This design was run with a modified .lib file in place of the original IHP SG13G2 PDK's. Gate delays, capacitances and power were changed (see the excerpt below), so these are not the results of the original IHP SG13G2. The PDK's .lef, .gds and wire RC files are unchanged.

==> src/rtl/obi_burst_reader_pkg.sv <==
// Shared types and constants for the OBI burst reader.
// Default OBI bus structs, FSM state encoding and address helper.
package obi_burst_reader_pkg;

  localparam logic [3:0] BE_ALL = 4'hF;
  localparam int unsigned WORD_BYTES = 4;

  typedef enum logic [1:0] {
    IDLE  = 2'd0,
    RUN   = 2'd1,
    DRAIN = 2'd2
  } state_e;

  typedef struct packed {
    logic        req;
    logic        we;
    logic [31:0] addr;
    logic [31:0] wdata;
    logic [3:0]  be;
  } obi_req_default_t;

  typedef struct packed {
    logic        gnt;
    logic        rvalid;
    logic [31:0] rdata;
  } obi_resp_default_t;

  function automatic logic [31:0] next_addr(
    input logic [31:0] a
  );
    return a + 32'(WORD_BYTES);
  endfunction

endpackage

==> src/rtl/obi_burst_reader_fifo.sv <==
// First-word-fall-through return-data buffer.
// Head reads as zero while empty so the stream output is clean.
module obi_rdata_fifo #(
  parameter int unsigned DEPTH = 4,
  parameter int unsigned WIDTH = 32
) (
  input  logic                     clk_i,
  input  logic                     rst_i,
  input  logic                     push_i,
  input  logic [WIDTH-1:0]         wdata_i,
  input  logic                     pop_i,
  output logic [WIDTH-1:0]         rdata_o,
  output logic                     empty_o,
  output logic [$clog2(DEPTH):0]   count_o
);

  localparam int unsigned AW = $clog2(DEPTH);

  logic [WIDTH-1:0] mem_q [DEPTH];
  logic [AW-1:0]    wptr_q, wptr_d;
  logic [AW-1:0]    rptr_q, rptr_d;
  logic [AW:0]      cnt_q, cnt_d;
  logic             full;
  logic             do_push;
  logic             do_pop;

  assign empty_o = (cnt_q == '0);
  assign full    = (cnt_q == (AW+1)'(DEPTH));
  assign count_o = cnt_q;
  assign do_push = push_i && !full;
  assign do_pop  = pop_i && !empty_o;
  assign rdata_o = empty_o ? '0 : mem_q[rptr_q];

  always_comb begin
    wptr_d = wptr_q + AW'(do_push);
    rptr_d = rptr_q + AW'(do_pop);
    cnt_d  = cnt_q + (AW+1)'(do_push)
                   - (AW+1)'(do_pop);
  end

  always_ff @(posedge clk_i) begin
    if (rst_i) begin
      wptr_q <= '0;
      rptr_q <= '0;
      cnt_q  <= '0;
    end else begin
      wptr_q <= wptr_d;
      rptr_q <= rptr_d;
      cnt_q  <= cnt_d;
    end
  end

  always_ff @(posedge clk_i) begin
    if (do_push) begin
      mem_q[wptr_q] <= wdata_i;
    end
  end

endmodule

==> src/rtl/obi_burst_reader.sv <==
// OBI burst reader: issues sequential word reads and streams
// the returned data out through a credit-limited FWFT buffer.
module obi_burst_reader
  import obi_burst_reader_pkg::*;
#(
  parameter type obi_req_t        = obi_req_default_t,
  parameter type obi_resp_t       = obi_resp_default_t,
  parameter int unsigned FIFO_DEPTH = 4,
  parameter int unsigned CNT_WIDTH  = 16
) (
  input  logic                 clk_i,
  input  logic                 rst_i,
  input  logic                 start_i,
  input  logic [31:0]          src_addr_i,
  input  logic [CNT_WIDTH-1:0] num_words_i,
  output logic                 busy_o,
  output logic                 done_o,
  output logic                 err_o,
  output obi_req_t             obi_req_o,
  input  obi_resp_t            obi_resp_i,
  output logic [31:0]          data_o,
  output logic                 data_valid_o,
  input  logic                 data_ready_i
);

  localparam int unsigned CW = $clog2(FIFO_DEPTH) + 1;

  state_e               state_q, state_d;
  logic [31:0]          addr_q, addr_d;
  logic [CNT_WIDTH-1:0] cnt_q, cnt_d;
  logic [CNT_WIDTH-1:0] iss_q, iss_d;
  logic [CNT_WIDTH-1:0] iss_nxt;
  logic [CW-1:0]        outst_q, outst_d;
  logic                 done_q, done_d;
  logic                 err_q, err_d;

  logic [CW-1:0]        fifo_cnt;
  logic                 fifo_empty;
  logic [CW:0]          credit;
  logic                 req;
  logic                 fire;
  logic                 push;
  logic                 pop;

  // Words in flight plus words buffered never exceed the buffer size,
  // so every response always has a free slot.
  assign credit  = {1'b0, outst_q} + {1'b0, fifo_cnt};
  assign req     = (state_q == RUN) && (iss_q < cnt_q)
                && (credit < (CW+1)'(FIFO_DEPTH));
  assign fire    = req && obi_resp_i.gnt;
  assign push    = obi_resp_i.rvalid && (state_q != IDLE);
  assign pop     = data_valid_o && data_ready_i;
  assign iss_nxt = iss_q + CNT_WIDTH'(1);

  assign busy_o       = (state_q != IDLE);
  assign done_o       = done_q;
  assign err_o        = err_q;
  assign data_valid_o = !fifo_empty;

  always_comb begin
    obi_req_o      = '0;
    obi_req_o.req  = req;
    obi_req_o.addr = addr_q;
    obi_req_o.be   = BE_ALL;
  end

  always_comb begin
    state_d = state_q;
    addr_d  = addr_q;
    cnt_d   = cnt_q;
    iss_d   = iss_q;
    outst_d = outst_q + CW'(fire) - CW'(push);
    done_d  = 1'b0;
    err_d   = 1'b0;
    unique case (state_q)
      IDLE: begin
        if (start_i) begin
          if (src_addr_i[1:0] != 2'b00) begin
            err_d = 1'b1;
          end else if (num_words_i == '0) begin
            done_d = 1'b1;
          end else begin
            addr_d  = src_addr_i;
            cnt_d   = num_words_i;
            iss_d   = '0;
            state_d = RUN;
          end
        end
      end
      RUN: begin
        if (fire) begin
          addr_d = next_addr(addr_q);
          iss_d  = iss_nxt;
          if (iss_nxt == cnt_q) begin
            state_d = DRAIN;
          end
        end
      end
      DRAIN: begin
        if (outst_q == '0 && fifo_empty) begin
          state_d = IDLE;
          done_d  = 1'b1;
        end
      end
      default: state_d = IDLE;
    endcase
  end

  always_ff @(posedge clk_i) begin
    if (rst_i) begin
      state_q <= IDLE;
      addr_q  <= '0;
      cnt_q   <= '0;
      iss_q   <= '0;
      outst_q <= '0;
      done_q  <= 1'b0;
      err_q   <= 1'b0;
    end else begin
      state_q <= state_d;
      addr_q  <= addr_d;
      cnt_q   <= cnt_d;
      iss_q   <= iss_d;
      outst_q <= outst_d;
      done_q  <= done_d;
      err_q   <= err_d;
    end
  end

  obi_rdata_fifo #(
    .DEPTH (FIFO_DEPTH),
    .WIDTH (32)
  ) u_fifo (
    .clk_i   (clk_i),
    .rst_i   (rst_i),
    .push_i  (push),
    .wdata_i (obi_resp_i.rdata),
    .pop_i   (pop),
    .rdata_o (data_o),
    .empty_o (fifo_empty),
    .count_o (fifo_cnt)
  );

endmodule

==> config.mk <==
export PLATFORM = ihp-sg13g2
export DESIGN_NAME = obi_burst_reader
export DESIGN_NICKNAME = d
export VERILOG_FILES = /design/src/rtl/obi_burst_reader_pkg.sv /design/src/rtl/obi_burst_reader_fifo.sv /design/src/rtl/obi_burst_reader.sv
export SDC_FILE = /design/constraint.sdc
export NUM_CORES = 1
export LEC_CHECK = 0
export BUFFER_PORTS_ARGS = -buffer_cell sg13g2_buf_2
export CORE_MARGIN = 25
export CORE_UTILIZATION = 57
export CTS_CLUSTER_SIZE = 4
export DETAILED_ROUTE_END_ITERATION = 16
export LIB_FILES = /design/modified/sg13g2_stdcell_typ_1p20V_25C.lib
export PLACE_DENSITY = 0.82
export SLEW_MARGIN = 20
export SYNTH_ARGS = -nofsm -noshare
export SYNTH_HDL_FRONTEND = slang
export SYNTH_SLANG_ARGS = --single-unit
==> constraint.sdc <==
create_clock -name clk_i -period 2.1 [get_ports clk_i]
set_input_delay 0.21 -clock clk_i [delete_from_list [all_inputs] [get_ports clk_i]]
set_output_delay 0.21 -clock clk_i [all_outputs]
set_load 0.02 [all_outputs]
==> ihp-sg13g2_excerpts/config.mk <==
# From ihp-sg13g2/config.mk (excerpt)
# A value set with ?= is a default, which the design's own settings replace.
export DONT_USE_CELLS += \
sg13g2_lgcp_1 \
sg13g2_sighold \
sg13g2_slgcp_1 \
sg13g2_dfrbp_2
export MIN_ROUTING_LAYER    ?= Metal2
export MAX_ROUTING_LAYER    ?= Metal5
==> ihp-sg13g2_excerpts/tech.lef <==
# From ihp-sg13g2/lef/sg13g2_tech.lef (excerpt)
LAYER Metal1
  TYPE ROUTING ;
  DIRECTION HORIZONTAL ;
  PITCH 0.42 ;
  WIDTH 0.16 ;
END Metal1
LAYER Metal2
  TYPE ROUTING ;
  DIRECTION VERTICAL ;
  PITCH 0.48 ;
  WIDTH 0.20 ;
END Metal2
LAYER Metal3
  TYPE ROUTING ;
  DIRECTION HORIZONTAL ;
  PITCH 0.42 ;
  WIDTH 0.20 ;
END Metal3
LAYER Metal4
  TYPE ROUTING ;
  DIRECTION VERTICAL ;
  PITCH 0.48 ;
  WIDTH 0.20 ;
END Metal4
LAYER Metal5
  TYPE ROUTING ;
  DIRECTION HORIZONTAL ;
  PITCH 0.42 ;
  WIDTH 0.20 ;
END Metal5
# From ihp-sg13g2/lef/sg13g2_stdcell.lef (excerpt)
SITE CoreSite
  CLASS CORE ;
  SIZE 0.48 BY 3.78 ;
END CoreSite
==> ihp-sg13g2_excerpts/setRC.tcl <==
# From ihp-sg13g2/setRC.tcl (excerpt)
# Resistance in kohm and capacitance in pF, per um of wire. Final timing uses extracted values instead.
set_layer_rc -layer Metal2 -resistance 2.53519E-03 -capacitance 1.69121E-04
set_layer_rc -layer Metal3 -resistance 1.54329E-03 -capacitance 1.82832E-04
set_layer_rc -layer Metal4 -resistance 6.31424E-04 -capacitance 1.66454E-04
set_layer_rc -layer Metal5 -resistance 6.84051E-04 -capacitance 8.57431E-05
set_wire_rc -signal -resistance 2.07259E-03 -capacitance 1.73072E-04
set_wire_rc -clock -resistance 2.48603E-03 -capacitance 1.44812E-04
==> ihp-sg13g2_excerpts/modified/cells.lib <==
/* modified .lib (not the original values) */
/* Excerpt of the modified library that the flow read. Cells: for some kinds of gate, the type with
   the most total area after synthesis of run 1. It also covers part of the worst setup path after
   layout of run 1. Some of that path's arcs have their delay table, with only the index points near
   the path's slews and loads. Of an arc's conditions, only those that set its delay on the path are
   kept. Further tables are examples, with their first few index points only. Everything else is
   left out. */
/* /design/modified/sg13g2_stdcell_typ_1p20V_25C.lib (modified) */
library (sg13g2_stdcell_typ_1p20V_25C) {
  delay_model : table_lookup;
  capacitive_load_unit (1,pf);
  leakage_power_unit : "1pW";
  time_unit : "1ns";
  voltage_unit : "1V";
  nom_voltage : 1.2;
  power_lut_template (POWER_7x7ds1) {
    variable_1 : input_transition_time;
    variable_2 : total_output_net_capacitance;
  }
  lu_table_template (TIMING_DELAY_7x7ds1) {
    variable_1 : input_net_transition;
    variable_2 : total_output_net_capacitance;
  }
  power_lut_template (passive_POWER_7x1ds1) {
    variable_1 : input_transition_time;
  }
  cell (sg13g2_a21oi_1) {
    area : 9.072;
    cell_leakage_power : 127.069;
    pin (Y) {
      direction : "output";
      function : "!((A1*A2)+B1)";
    }
    pin (A1) {
      direction : "input";
      capacitance : 0.00301392;
    }
    pin (A2) {
      direction : "input";
      capacitance : 0.00304949;
    }
    pin (B1) {
      direction : "input";
      capacitance : 0.00287829;
    }
  }
  cell (sg13g2_a221oi_1) {
    area : 14.5152;
    pin (Y) {
      direction : "output";
      function : "!((A1*A2)+(B1*B2)+C1)";
      timing () {
        related_pin : "B1";
        timing_sense : negative_unate;
        timing_type : combinational;
        when : "(A1 * !A2 * B2 * !C1)";
        cell_rise (TIMING_DELAY_7x7ds1) {
          index_1 ("0.0186, 0.0966");
          index_2 ("0.001, 0.0234");
          values ( \
            "0.110705, 0.343629", \
            "0.141642, 0.378102" \
          );
        }
      }
    }
    pin (A1) {
      direction : "input";
      capacitance : 0.00296655;
    }
    pin (A2) {
      direction : "input";
      capacitance : 0.00300247;
    }
    pin (B1) {
      direction : "input";
      capacitance : 0.00292453;
    }
    pin (B2) {
      direction : "input";
      capacitance : 0.00302059;
    }
    pin (C1) {
      direction : "input";
      capacitance : 0.0028559;
    }
  }
  cell (sg13g2_and4_1) {
    area : 14.5152;
    cell_leakage_power : 170.138;
    pin (X) {
      direction : "output";
      function : "(A*B*C*D)";
      timing () {
        related_pin : "A";
        timing_sense : positive_unate;
        timing_type : combinational;
        cell_rise (TIMING_DELAY_7x7ds1) {
          index_1 ("0.0186, 0.0966");
          index_2 ("0.001, 0.0234");
          values ( \
            "0.103543, 0.178951", \
            "0.130913, 0.206946" \
          );
        }
      }
    }
    pin (A) {
      direction : "input";
      capacitance : 0.00196691;
    }
    pin (B) {
      direction : "input";
      capacitance : 0.00207151;
    }
    pin (C) {
      direction : "input";
      capacitance : 0.00206769;
    }
    pin (D) {
      direction : "input";
      capacitance : 0.00207429;
    }
  }
  cell (sg13g2_buf_1) {
    area : 7.2576;
    cell_leakage_power : 91.5631;
    pin (X) {
      direction : "output";
      function : "A";
      timing () {
        related_pin : "A";
        timing_sense : positive_unate;
        timing_type : combinational;
        cell_fall (TIMING_DELAY_7x7ds1) {
          index_1 ("0.0966, 0.174, 0.3294");
          index_2 ("0.0234, 0.039, 0.0648");
          values ( \
            "0.113709, 0.141668, 0.18762", \
            "0.130771, 0.158818, 0.204892", \
            "0.155671, 0.183642, 0.229767" \
          );
        }
      }
      internal_power () {
        related_pin : "A";
        rise_power (POWER_7x7ds1) {
          index_1 ("0.0186, 0.0966");
          index_2 ("0.001, 0.0234, 0.039");
          values ( \
            "0.00582871, 0.00624691, 0.00623617", \
            "0.00555191, 0.00589469, 0.00597303" \
          );
        }
      }
    }
    pin (A) {
      direction : "input";
      capacitance : 0.00239919;
    }
  }
  cell (sg13g2_dfrbpq_1) {
    area : 48.9888;
    cell_leakage_power : 495.201;
    pin (Q) {
      direction : "output";
      function : "IQ";
      timing () {
        related_pin : "CLK";
        timing_sense : non_unate;
        timing_type : rising_edge;
        cell_rise (TIMING_DELAY_7x7ds1) {
          index_1 ("0.0186, 0.0966");
          index_2 ("0.0234, 0.039");
          values ( \
            "0.319041, 0.381416", \
            "0.373971, 0.436513" \
          );
        }
      }
    }
    pin (CLK) {
      direction : "input";
      capacitance : 0.00276968;
      internal_power () {
        rise_power (passive_POWER_7x1ds1) {
          index_1 ("0.0186, 0.0966");
          values ( \
            "0.0159074, 0.0153511" \
          );
        }
      }
    }
    pin (D) {
      direction : "input";
      capacitance : 0.00141962;
    }
    pin (RESET_B) {
      direction : "input";
      capacitance : 0.00508666;
    }
    ff (IQ,IQN) {
      clear : "RESET_B'";
      clocked_on : "CLK";
      next_state : "D";
    }
  }
  cell (sg13g2_inv_1) {
    area : 5.4432;
    cell_leakage_power : 95.1348;
    pin (Y) {
      direction : "output";
      function : "!(A)";
      timing () {
        related_pin : "A";
        timing_sense : negative_unate;
        timing_type : combinational;
        cell_rise (TIMING_DELAY_7x7ds1) {
          index_1 ("0.0186, 0.0966");
          index_2 ("0.001, 0.0234, 0.039");
          values ( \
            "0.0187139, 0.0772562, 0.116605", \
            "0.0362484, 0.115915, 0.156831" \
          );
        }
      }
    }
    pin (A) {
      direction : "input";
      capacitance : 0.00306817;
    }
  }
  cell (sg13g2_mux2_1) {
    area : 18.144;
    cell_leakage_power : 194.608;
    pin (X) {
      direction : "output";
      function : "(!S*A0)+(S*A1)";
      timing () {
        related_pin : "A0";
        timing_sense : positive_unate;
        timing_type : combinational;
        cell_rise (TIMING_DELAY_7x7ds1) {
          index_1 ("0.0186, 0.0966");
          index_2 ("0.001, 0.0234, 0.039");
          values ( \
            "0.104202, 0.197346, 0.255893", \
            "0.151042, 0.244625, 0.3033" \
          );
        }
      }
      internal_power () {
        related_pin : "S";
        rise_power (POWER_7x7ds1) {
          index_1 ("0.0186, 0.0966, 0.174");
          index_2 ("0.001, 0.0234, 0.039");
          values ( \
            "0.00925831, 0.00964652, 0.00967457", \
            "0.00916514, 0.00953366, 0.00959323", \
            "0.00913331, 0.00942962, 0.00949246" \
          );
        }
      }
    }
    pin (A0) {
      direction : "input";
      capacitance : 0.00314202;
    }
    pin (A1) {
      direction : "input";
      capacitance : 0.00325961;
    }
    pin (S) {
      direction : "input";
      capacitance : 0.00570685;
    }
  }
  cell (sg13g2_nand2_1) {
    area : 7.2576;
    cell_leakage_power : 98.3072;
    pin (Y) {
      direction : "output";
      function : "!(A*B)";
    }
    pin (A) {
      direction : "input";
      capacitance : 0.00256848;
    }
    pin (B) {
      direction : "input";
      capacitance : 0.00265053;
    }
  }
  cell (sg13g2_nand4_1) {
    area : 10.8864;
    pin (Y) {
      direction : "output";
      function : "!(A*B*C*D)";
      timing () {
        related_pin : "B";
        timing_sense : negative_unate;
        timing_type : combinational;
        cell_fall (TIMING_DELAY_7x7ds1) {
          index_1 ("0.174, 0.3294, 0.6408");
          index_2 ("0.001, 0.0234, 0.039");
          values ( \
            "0.16175, 0.436233, 0.609606", \
            "0.199035, 0.513559, 0.694169", \
            "0.251511, 0.641887, 0.84376" \
          );
        }
      }
    }
    pin (A) {
      direction : "input";
      capacitance : 0.00255522;
    }
    pin (B) {
      direction : "input";
      capacitance : 0.0026792;
    }
    pin (C) {
      direction : "input";
      capacitance : 0.00269587;
    }
    pin (D) {
      direction : "input";
      capacitance : 0.00266941;
    }
  }
  cell (sg13g2_nor2b_1) {
    area : 9.072;
    cell_leakage_power : 128.955;
    pin (Y) {
      direction : "output";
      function : "!(A+!B_N)";
    }
    pin (A) {
      direction : "input";
      capacitance : 0.003362;
    }
    pin (B_N) {
      direction : "input";
      capacitance : 0.00260582;
    }
  }
  cell (sg13g2_nor4_1) {
    area : 10.8864;
    pin (Y) {
      direction : "output";
      function : "!(A+B+C+D)";
      timing () {
        related_pin : "C";
        timing_sense : negative_unate;
        timing_type : combinational;
        cell_rise (TIMING_DELAY_7x7ds1) {
          index_1 ("0.0966, 0.174, 0.3294");
          index_2 ("0.001, 0.0234");
          values ( \
            "0.115488, 0.370868", \
            "0.13162, 0.394125", \
            "0.1551, 0.441031" \
          );
        }
      }
    }
    pin (A) {
      direction : "input";
      capacitance : 0.00343476;
    }
    pin (B) {
      direction : "input";
      capacitance : 0.00345345;
    }
    pin (C) {
      direction : "input";
      capacitance : 0.00341818;
    }
    pin (D) {
      direction : "input";
      capacitance : 0.00325748;
    }
  }
  cell (sg13g2_o21ai_1) {
    area : 9.072;
    cell_leakage_power : 157.034;
    pin (Y) {
      direction : "output";
      function : "!((A1+A2)*B1)";
      timing () {
        related_pin : "A1";
        timing_sense : negative_unate;
        timing_type : combinational;
        cell_rise (TIMING_DELAY_7x7ds1) {
          index_1 ("0.0186, 0.0966, 0.174");
          index_2 ("0.001, 0.0234");
          values ( \
            "0.0942465, 0.315314", \
            "0.134441, 0.361005", \
            "0.160576, 0.400109" \
          );
        }
      }
    }
    pin (A1) {
      direction : "input";
      capacitance : 0.00421444;
    }
    pin (A2) {
      direction : "input";
      capacitance : 0.00417575;
    }
    pin (B1) {
      direction : "input";
      capacitance : 0.00401204;
    }
  }
  cell (sg13g2_or2_1) {
    area : 9.072;
    cell_leakage_power : 89.6181;
    pin (X) {
      direction : "output";
      function : "(A+B)";
      timing () {
        related_pin : "A";
        timing_sense : positive_unate;
        timing_type : combinational;
        cell_rise (TIMING_DELAY_7x7ds1) {
          index_1 ("0.0186, 0.0966, 0.174");
          index_2 ("0.001, 0.0234");
          values ( \
            "0.0428387, 0.0929792", \
            "0.0710831, 0.121621", \
            "0.0892977, 0.140497" \
          );
        }
      }
    }
    pin (A) {
      direction : "input";
      capacitance : 0.00204906;
    }
    pin (B) {
      direction : "input";
      capacitance : 0.00190661;
    }
  }
  cell (sg13g2_tiehi) {
    area : 7.2576;
    cell_leakage_power : 55.1628;
    pin (L_HI) {
      direction : "output";
      function : "1";
    }
  }
  cell (sg13g2_xnor2_1) {
    area : 14.5152;
    cell_leakage_power : 245.406;
    pin (Y) {
      direction : "output";
      function : "!(A^B)";
      timing () {
        related_pin : "B";
        timing_sense : non_unate;
        timing_type : combinational;
        cell_fall (TIMING_DELAY_7x7ds1) {
          index_1 ("0.0186, 0.0966, 0.174");
          index_2 ("0.001, 0.0234, 0.039");
          values ( \
            "0.0379646, 0.124713, 0.182982", \
            "0.0614528, 0.157946, 0.216991", \
            "0.0758238, 0.186261, 0.248047" \
          );
        }
      }
    }
    pin (A) {
      direction : "input";
      capacitance : 0.00646506;
    }
    pin (B) {
      direction : "input";
      capacitance : 0.00585156;
    }
  }
}
Results with the modified .lib:
# Cells and area after synthesis of run 1, for the excerpt's cell types
[synth_cells_by_type]
columns = ["cell_type", "n", "total_area_um2"]
rows = [
  ["dfrbpq_1", 206, 10091.7],
  ["mux2_1", 131, 2376.9],
  ["buf_1", 122, 885.4],
  ["a21oi_1", 69, 626.0],
  ["a221oi_1", 36, 522.5],
  ["o21ai_1", 53, 480.8],
  ["nand2_1", 63, 457.2],
  ["nor2b_1", 44, 399.2],
  ["nor4_1", 34, 370.1],
  ["inv_1", 59, 321.1],
  ["xnor2_1", 15, 217.7],
  ["and4_1", 14, 203.2],
  ["nand4_1", 15, 163.3],
  ["or2_1", 6, 54.4],
  ["tiehi", 1, 7.3],
  ["types not in the excerpt (20)", 231, 3157.0],
  ["all cells", 1099, 20333.9],
]

# Slew, load and delay along the final worst setup path of run 1
# Loads are pin plus wire capacitance. Wire resistance can move a delay away from a plain table lookup.
[layout_launch]
path_type = "flip-flop to flip-flop"
launch_clk_at_ns = 0.2528
[layout_path_arcs]
columns = ["cell_type", "arc", "edge_in_out", "wire_delay_in_ns", "input_transition_ns", "fanout", "load_pF", "cell_delay_ns"]
rows = [
  ["dfrbpq_1", "CLK to Q", "rise to rise", 0.0000, 0.0185, 5, 0.0320, 0.3529],
  ["nand4_1", "B to Y", "rise to fall", 0.0003, 0.1947, 1, 0.0058, 0.2266],
  ["buf_1", "A to X", "fall to fall", 0.0000, 0.1631, 8, 0.0535, 0.1818],
  ["nor2_2", "A to Y", "fall to rise", 0.0005, 0.1364, 5, 0.0272, 0.1525],
  ["xnor2_1", "B to Y", "rise to fall", 0.0003, 0.1262, 1, 0.0048, 0.0844],
  ["a221oi_1", "B1 to Y", "fall to rise", 0.0000, 0.0496, 1, 0.0087, 0.2036],
  ["nand3b_1", "B to Y", "rise to fall", 0.0001, 0.2046, 1, 0.0109, 0.2455],
  ["nor4_1", "C to Y", "fall to rise", 0.0002, 0.1826, 2, 0.0107, 0.2475],
  ["a21o_1", "A1 to X", "rise to rise", 0.0002, 0.2282, 1, 0.0032, 0.1882],
]
[layout_capture]
arrival_time_ns = 2.1376
required_ns = 2.1813
path_slack_ns = 0.0437

Results with the modified .lib:
==> metrics, run 1 <==
Clk Latency, worst-skew pair=250 ps; PortBufs=approximately 150; register area share after synthesis=49.6%; Metal4 wire length=roughly 1700 um; Slowest cell on crit path=dfrbpq_1; Slew HR=87.3%; clock slew at reported path FFs=around 20 ps; DP HPWL=around 34000 um; Total GRT Usage=10.4%; router iterations before antenna repair=5; Worst Max-Slew Pin Slew=319 ps; crit path DAT=between 2000 and 2500 ps; fill cell count=1336; WL final=46900 um; register area=10100 um^2; routability cong.=0.535; share of post-route cells with drive strength above 1=between 10% and 20%; area of the multi-input gates=8950 um^2; Worst Hold Class=in -> reg; num ports=192; Power Density=between 500 and 600 nW/um^2; crit path time final=2060 ps; Crit path required time=approximately 2200 ps; max-fanout violation count=0; Post-Syn Instances=about 1100; Placed Cells=1500; skew final=between 9 and 10 ps; DRT Metal2 WL=26400 um; H-tree depth=3; vias in the first global route=9734; first-pass GRT wire length=70500 um; Buf+Inv Stages, Crit Path=1; Metal3 WL=18800 um; routed length per instance=around 30 um; # Taps=0; row count=49; Ys Warns=1; setup repair after global routing missed its margin=true; status=finished, final reports clean; final-stage net count=approximately 1700; clock root buffer=buf_8; Netlist Area Pre-Place=20300 um^2; Die H=239 um; maxcap violations=0; vias post-DR=9629; TritonCTS Buffers=61; antenna cells=0; Final Hold Viols=0; most common cell after layout, fill and taps aside=tiehi; crit-path max cell delay=350 ps; vias per cell=6.06; Residual DRC=0; Congestion Overflow GR=0; Worst setup EP type=register; Unique masters post-synth=35; largest net degree at the start of global routing=9; total die area=57100 um^2; commonest non-fill, non-tap cells in the layout=tiehi (210), dfrbpq_1 (201), buf_2 (178), buf_1 (132), mux2_1 (131); period utilisation layout=97.9%; Final setup viols=0; critical setup path kind=reg -> reg; Initial Utilization=58.3%; fin cells=1589; FF+latch count, synth=about 210; clock net sink count=206; Core Region=34900 um^2; post-route antenna net violation count=0; Clock Path Buffers=3; 1st-iter DRT viols=about 640; setup TNS=0 ps; crit-path leading delay family=simple AND/OR/NAND/NOR gates; leakage=684 nW; initial antenna violation count=0; CTS tree=done; Fmax=0.486 GHz; CP cell instances=nand4_1 > buf_1 > nor2_2 > xnor2_1 > a221oi_1 > nand3b_1 > nor4_1 > a21o_1; area grow syn2layout=31.1%; average size of a mapped cell=18.5 um^2; Max VDD drop=8.40 mV; max-slew violations=0; Startpoint Class=register; CP max FO=8; Die Wd=239 um
-- synthesized netlist by cell type (all sizes together) --
cell | number | area [um^2]
dfrbpq | 206 | 10100
buf | 135 | 1030
mux2 | 131 | 2380
a21oi | 69 | 626
nand2 | 63 | 457
inv | 60 | 328
o21ai | 53 | 481
nor2b | 44 | 399
nor3 | 43 | 397
nor2 | 41 | 298
nor4 | 37 | 435
a221oi | 36 | 523
mux4 | 32 | 1220
nand3 | 30 | 272
nand2b | 21 | 196
nand4 | 15 | 163
xnor2 | 15 | 218
and4 | 14 | 203
a21o | 11 | 140
and2 | 10 | 90.7
and3 | 9 | 114
or2 | 6 | 54.4
xor2 | 6 | 87.1
nand3b | 5 | 63.5
or3 | 3 | 38.1
a22oi | 2 | 21.7
tiehi | 1 | 7.26
tielo | 1 | 7.26
-- tightest hold or removal path, stage by stage --
cell	delay, ps
buf_2	50
nor2_1	60
nor4_1	50
-- cells by family (layout without fill, tap and decap cells) --
| group | Yosys count | after routing | synth area share (%) |
|---|---|---|---|
| xor gates and xnor gates | 21 | 21 | 1.50 |
| DFF | 206 | 206 | 49.6 |
| AOI/OAI and AO/OA | 171 | 171 | 8.81 |
| other | 2 | 243 | 0.0714 |
| muxes | 163 | 163 | 17.7 |
| buffers and inverters | 195 | 444 | 6.66 |
| and+or+nand+nor | 341 | 341 | 15.7 |
-- metal layers --
| metal | GRT usage (%) | up-vias | share of wire, % |
|---|---|---|---|
| Metal1 | - | 4829 | - |
| Metal2 | 27.8 | 4514 | 56 |
| Metal3 | 15.0 | 286 | 40 |
| Metal4 | 0.180 | 0 | 3.6 |
| Metal5 | 0 | - | 0 |
-- final timing paths --
kind / from / endpoint / slack [ps] / cells past startpoint
hold reg to reg: addr_q[0] / addr_q[0] / 360 / 1
setup / recovery: iss_q[1] / state_q[1] / 40 / 8
hold / removal: src_addr_i[25] / addr_q[25] / 160 / 3
setup reg to reg: iss_q[1] / state_q[1] / 40 / 8
-- report_power, final --
group	switching, W	internal, W
clock network	0.00164	0.00424
logic	0.000468	0.000563
registers	0.000145	0.00827
-- stage by stage --
stage | utilization, % | setup WS (ps) | cell area (um^2) | hold slack (ps) | total power, W
floorplan | - | 170 | 22100 | 355 | 0.00913
global placement | 67.5 | 40.9 | 23500 | 347 | 0.00938
detailed placement | 67.5 | -40.4 | 23500 | 351 | 0.00941
CTS | 75.5 | 7.08 | 26300 | 148 | 0.0153
global route | 76.5 | -84.1 | 26700 | 150 | 0.0156
finish | 76.5 | 43.7 | 26700 | 164 | 0.0153
-- state kept, by name, summed over array words and instances, names as in the netlist, 2 cells and up --
| name | flops |
|---|---|
| cnt_q | 16 |
| state_q | 2 |
| u_fifo.wptr_q | 2 |
| iss_q | 16 |
| u_fifo.rptr_q | 2 |
| u_fifo.count_o | 3 |
| u_fifo.mem_q | 128 |
| addr_q | 32 |
| outst_q | 3 |
-- area by class of cell --
| type | instances | area share [%] |
|---|---|---|
| repair buffers | 318 | 10.3 |
| inverters | 60 | 1.23 |
| flip-flops and latches | 206 | 37.9 |
| clock inverters | 1 | 0.0272 |
| clock buffers | 65 | 10.3 |
| tie cells | 243 | 6.62 |
| multi-input cells | 696 | 33.6 |
-- timing repair --
item | 4_1_cts | 5_1_grt
setup buffers | 2 | 21
pin swaps | 2 | 19
resized for setup | 0 | 37
hold buffers | 0 | 0
gates cloned | 0 | 0
endpoints found under the setup margin | 10 | 48
No activity file was read; power rests on OpenSTA's default activity.
==> run 2: changes to the inputs <==
- BUFFER_PORTS_ARGS: -buffer_cell sg13g2_buf_2 -> unset
- CORE_UTILIZATION: 57 -> 61
- DONT_BUFFER_PORTS: unset -> 1
- PLACE_DENSITY: 0.82 -> 0.8
Results with the modified .lib:
==> run 2 against run 1 <==
Compared with the run above: utilization up 1.0 points; critical path depth grew 3; largest cell class unchanged; combinational power is 14% lower; final cell count fell by 10%; clock power about the same; setup slack improved by 100 ps; clock skew fell by 1.4 ps; worst hold slack got worse by 120 ps; total power down 1.3%; final area is 6.0% lower.
==> metrics, run 2 (same netlist as run 1, synthesis figures left out) <==
router iterations before antenna repair=5; clock net sink count=roughly 200; Clock power frac=38.6%; DP HPWL=32400 um; Congestion Overflow GR=0; Psw=0.00213 W; Worst Max-Slew Pin Slew=381 ps; Hold-fix buffers, CTS=0; reg-to-reg startpoint=cnt_q[9]; Final Hold Viols=0; sw frac=between 10 and 15%; Worst setup EP type=register; Power Density=~600 nW/um^2; Residual DRC=0; TritonCTS Buffers=61; Seq pwr share=roughly 56%; Slew HR=between 80% and 90%; Startpoint Class=register; vias post-DR=8986; setup repair after global routing missed its margin=false; period utilisation layout=93.1%; Die Wd=233 um; Total GRT Usage=10.5%; min-delay src=rst_i; area grow syn2layout=23.2%; routed length per instance=31.0 um; Int Power=between 0.01 and 0.015 W; # Taps=0; PortBufs=0; crit path DAT=1980 ps; Max VDD drop=11.2 mV; max-fanout violation count=0; CTS tree=done; fin cells=1427; vias per cell=6.30; Clk Latency, worst-skew pair=260 ps; routability cong.=between 0.5 and 0.6; first-pass GRT wire length=66700 um; largest net degree at the start of global routing=58; 1st-iter DRT viols=approximately 530; commonest non-fill, non-tap cells in the layout=tiehi (210), dfrbpq_1 (202), buf_1 (132), mux2_1 (131), a21oi_1 (67); Initial Utilization=roughly 63%; Clock Path Buffers=3; vias in the first global route=9158; share of post-route cells with drive strength above 1=under 10%; status=finished, final reports clean; Largest Register=u_fifo.mem_q; Core Region=roughly 32000 um^2; post-route antenna net violation count=0; clock root buffer=buf_8; H-tree depth=3; row count=47; antenna cells=0; critical setup path kind=reg -> reg; maxcap violations=0; clock slew at reported path FFs=about 20 ps; Fmax=0.511 GHz; Worst Hold Class=in -> reg; initial antenna violation count=0; CP Launch Point=cnt_q[9]; total die area=about 54000 um^2; WL final=44200 um; leakage=603 nW; most common cell after layout, fill and taps aside=tiehi; fill cell count=1256; top flop regs=u_fifo.mem_q x128, addr_q x32; power share of the combinational group=roughly 5.8%; skew final=7.95 ps; CP max FO=6; Final setup viols=0; Die H=approximately 230 um; Crit path required time=approximately 2100 ps; crit path time final=1960 ps; num ports=192; final-stage net count=1510; max FFs per register=128; Placed Cells=1345; final core utilization=77.5%; max-slew violations=0
## run 2: worst paths after layout
path | to | slack [ps] | cells past startpoint
setup / recovery | addr_q[6] | 140 | 11
setup reg to reg | addr_q[6] | 140 | 11
hold reg to reg | done_o | 410 | 1
hold / removal | addr_q[25] | 40 | 1
## run 2: worst max-delay path, stage by stage, from the launching register on
cell and delay [ps]:
dfrbpq_2 280, nand2b_1 120, a221oi_1 200, o21ai_1 130, a221oi_1 240, o21ai_1 110
buf_2 110, inv_2 60, a21oi_2 110, buf_1 90, buf_1 70, a221oi_1 190
## run 2: final cells by class
type                       instances  area, um^2  share of cell area, %
clock buffer                      65        2750                   11.0
timing repair buffer             156        1210                   4.81
multi-input combinational        696        8900                   35.5
inverter                          60         328                   1.31
sequential                       206       10100                   40.3
clock inverter                     1        7.26                 0.0290
tie                              243        1760                   7.04
## run 2: routing by layer
layer   up-vias  global-route usage (%)  routed length [um]
Metal2     4165                    27.6               24000
Metal4        2                   0.384                2090
Metal1     4500                       -                   -
Metal5        -                       0                  17
Metal3      319                    15.4               18100
## run 2: power groups by stage
stage	clock network (W)	logic (W)	registers (W)
after floorplan	0	0.000707	0.00842
after global placement	0	0.000825	0.00843
after detailed placement	0	0.000840	0.00844
after CTS	0.00587	0.000860	0.00840
after global routing	0.00604	0.000951	0.00843
final	0.00585	0.000881	0.00841
## run 2: metrics by stage
step	hold slack (ps)	cell area, um^2	total power [W]	TNS, ps	setup WS (ps)
floorplan	355	22100	0.00913	0	170
global placement	325	22100	0.00925	0	61.6
detailed placement	330	22100	0.00928	-564	-52.6
CTS	50.4	24900	0.0151	0	5.97
global route	49.6	25100	0.0154	0	1.04
finish	42.0	25100	0.0151	0	145
## run 2: what timing repair did
item                       CTS  global route
pin swaps                    2            11
setup endpoints to repair   35           136
gates resized for setup      1            18
setup buffers                4            12
==> run 3: changes to the inputs <==
- PLACE_DENSITY: 0.8 -> 0.89
- SYNTH_HIERARCHICAL: unset -> 1
Results with the modified .lib:
==> run 3 against run 2 <==
Compared with the run above: final area is 0.43% higher; sequential cell count did not move; area after synthesis rose by 3.7%; routed wire length grew 2.4%; clock skew increased by 2.1 ps; sequential share of layout area decreased by 0.20 points; sequential power is 0.5% lower; utilization fell by 2.7 points; non-clock buffer count fell by 4; combinational power fell by 8.5%; register-to-register slack got worse by 30 ps; die area increased by 2.9%; critical path type unchanged; largest cell class unchanged.
==> metrics, run 3 <==
Netlist Area Pre-Place=21100 um^2; WL final=45300 um; post-synth top area cell=dfrbpq_1; row count=48; DRT Metal2 WL=25500 um; routability cong.=0.560; vias post-DR=8890; clock net sink count=206; average size of a mapped cell=between 15 and 20 um^2; DP HPWL=about 33000 um; routed length per instance=roughly 32 um; Metal4 wire length=2100 um; vias in the first global route=~9000; antenna cells=0; Die Wd=roughly 240 um; Final setup viols=0; Initial Utilization=about 63%; count leader, synth=dfrbpq_1; top flop regs=u_fifo/mem_q x128, addr_q x32; clock root buffer=buf_8; max-slew violations=0; crit-path max cell delay=340 ps; Largest Register=u_fifo/mem_q; Max VDD drop=slightly above 8 mV; final core utilization=between 70% and 80%; commonest non-fill, non-tap cells in the layout=tiehi (210), dfrbpq_1 (205), mux2_1 (147), buf_1 (121), o21ai_1 (63); Startpoint Class=register; critical setup path kind=reg -> reg; post-route antenna net violation count=0; # Taps=0; Metal3 WL=17700 um; largest net degree at the start of global routing=52; Total GRT Usage=10.6%; area grow syn2layout=19.4%; Post-Syn Instances=1071; Ys Warns=4; Final Hold Viols=0; total die area=55600 um^2; Crit path required time=2120 ps; Placed Cells=1325; max FFs per register=128; first-pass GRT wire length=67700 um; Clock Path Buffers=3; Clk Latency, worst-skew pair=250 ps; crit path DAT=2010 ps; most common cell after layout, fill and taps aside=tiehi; vias per cell=6.32; Congestion Overflow GR=0; clock slew at reported path FFs=~20 ps; top post-synthesis cells by count=dfrbpq_1 (206), mux2_1 (147), buf_1 (78); CP max FO=8; final-stage net count=1489; Residual DRC=0; Yosys top cell area share=47.9%; share of post-route cells with drive strength above 1=under 10%; Die H=236 um; Core Region=33600 um^2; Top FF cell, synth=dfrbpq_1; Unique masters post-synth=45; CTS tree=done; router iterations before antenna repair=5; Slowest cell on crit path=dfrbpq_1; register area share after synthesis=47.9%; Worst Hold Class=in -> reg; TritonCTS Buffers=61; 1st-iter DRT viols=550; leakage=682 nW; Worst Max-Slew Pin Slew=between 400 and 500 ps; maxcap violations=0; skew final=10.0 ps; Hold-fix buffers, CTS=0; crit path time final=1990 ps; max-fanout violation count=0; num ports=192; Slew HR=83.6%; Worst setup EP type=register; Fmax=0.504 GHz; CP cell instances=nor2b_1 > and3_1 > nand4_1 > a221oi_1 > a221oi_1 > buf_2 > buf_2 > buf_1 > a21o_1 > a221oi_1; fill cell count=~1300; FF+latch count, synth=206; cell mode on critical path=a221oi_1; initial antenna violation count=0; H-tree depth=3; period utilisation layout=between 90% and 100%; max layer used=Metal5; fin cells=1406; Power Density=596 nW/um^2; synth top area cells=dfrbpq_1 (48%), mux2_1 (13%), mux4_1 (5.8%); PortBufs=0; status=finished, final reports clean
## run 3: changes by cell type after synthesis, moves of 14 or more
cell      before  now
buf_1        122   78
buf_16         0   14
nand3_1       30   15
a221oi_1      36   22
nand2_1       63   39
nor4_1        34   10
or2_1          6   20
inv_1         59   39
nor3_1        42   17
mux2_1       131  147
and2_1        10   39
## run 3: final cells by class
| type | instances | area [um^2] | share of cell area (%) |
|---|---|---|---|
| Sequential cell | 206 | 10100 | 40.1 |
| Multi-Input combinational cell | 700 | 9120 | 36.2 |
| Clock buffer | 65 | 2750 | 10.9 |
| Tie cell | 243 | 1760 | 7.01 |
| Timing Repair Buffer | 152 | 1220 | 4.84 |
| Inverter | 39 | 212 | 0.843 |
| Clock inverter | 1 | 7.26 | 0.0288 |
## run 3: cell families after synthesis
group	count (synthesis)	synth area share, %
muxes	181	18.6
AOI/OAI and AO/OA	164	7.94
DFF	206	47.9
and+or+nand+nor	337	15.3
xor gates and xnor gates	18	1.24
buffers and inverters	162	8.89
other	3	0.103
## run 3: worst max-delay path: cells and delay by family, from the launching register on
family	cells	cell delay, ps
buffers and inverters	3	280
AOI/OAI and AO/OA	4	600
and+or+nand+nor	3	540
DFF	1	340
## run 3: worst paths after layout
kind / startpoint / to / slack, ps / cells past startpoint
max: state_q[0] / addr_q[26] / 110 / 10
min: rst_i / u_fifo/count_o[1] / 50 / 1
max reg2reg: state_q[0] / addr_q[26] / 110 / 10
min reg2reg: addr_q[1] / addr_q[1] / 450 / 1
## run 3: report_power, final
part | switching (W) | total, W | internal [W]
logic | 0.000344 | 0.000806 | 0.000462
registers | 0.000144 | 0.00837 | 0.00822
clock network | 0.00158 | 0.00582 | 0.00424
total | 0.00207 | 0.0150 | 0.0129
## run 3: repair_timing
item | in CTS | in global routing
setup buffers | 1 | 14
pin swaps | 1 | 9
gates resized for setup | 0 | 13
endpoints found under the setup margin | 1 | 86
endpoints found under the hold margin | 0 | 0
## run 3: per-layer routing
metal	track usage, %	vias up
Metal5	0	-
Metal3	14.9	325
Metal2	28.6	4177
Metal4	0.489	2
Metal1	-	4386
## run 3: metrics by stage
step	hold slack (ps)	total power, W	setup WS (ps)	area [um^2]	TNS (ps)
finish	45.8	0.0150	114	25200	0
global route	78.8	0.0153	-34.9	25200	-45.8
CTS	70.6	0.0150	41.8	25000	0
floorplan	355	0.00902	244	22800	0
detailed placement	346	0.00915	3.92	22200	0
global placement	333	0.00912	78.9	22200	0
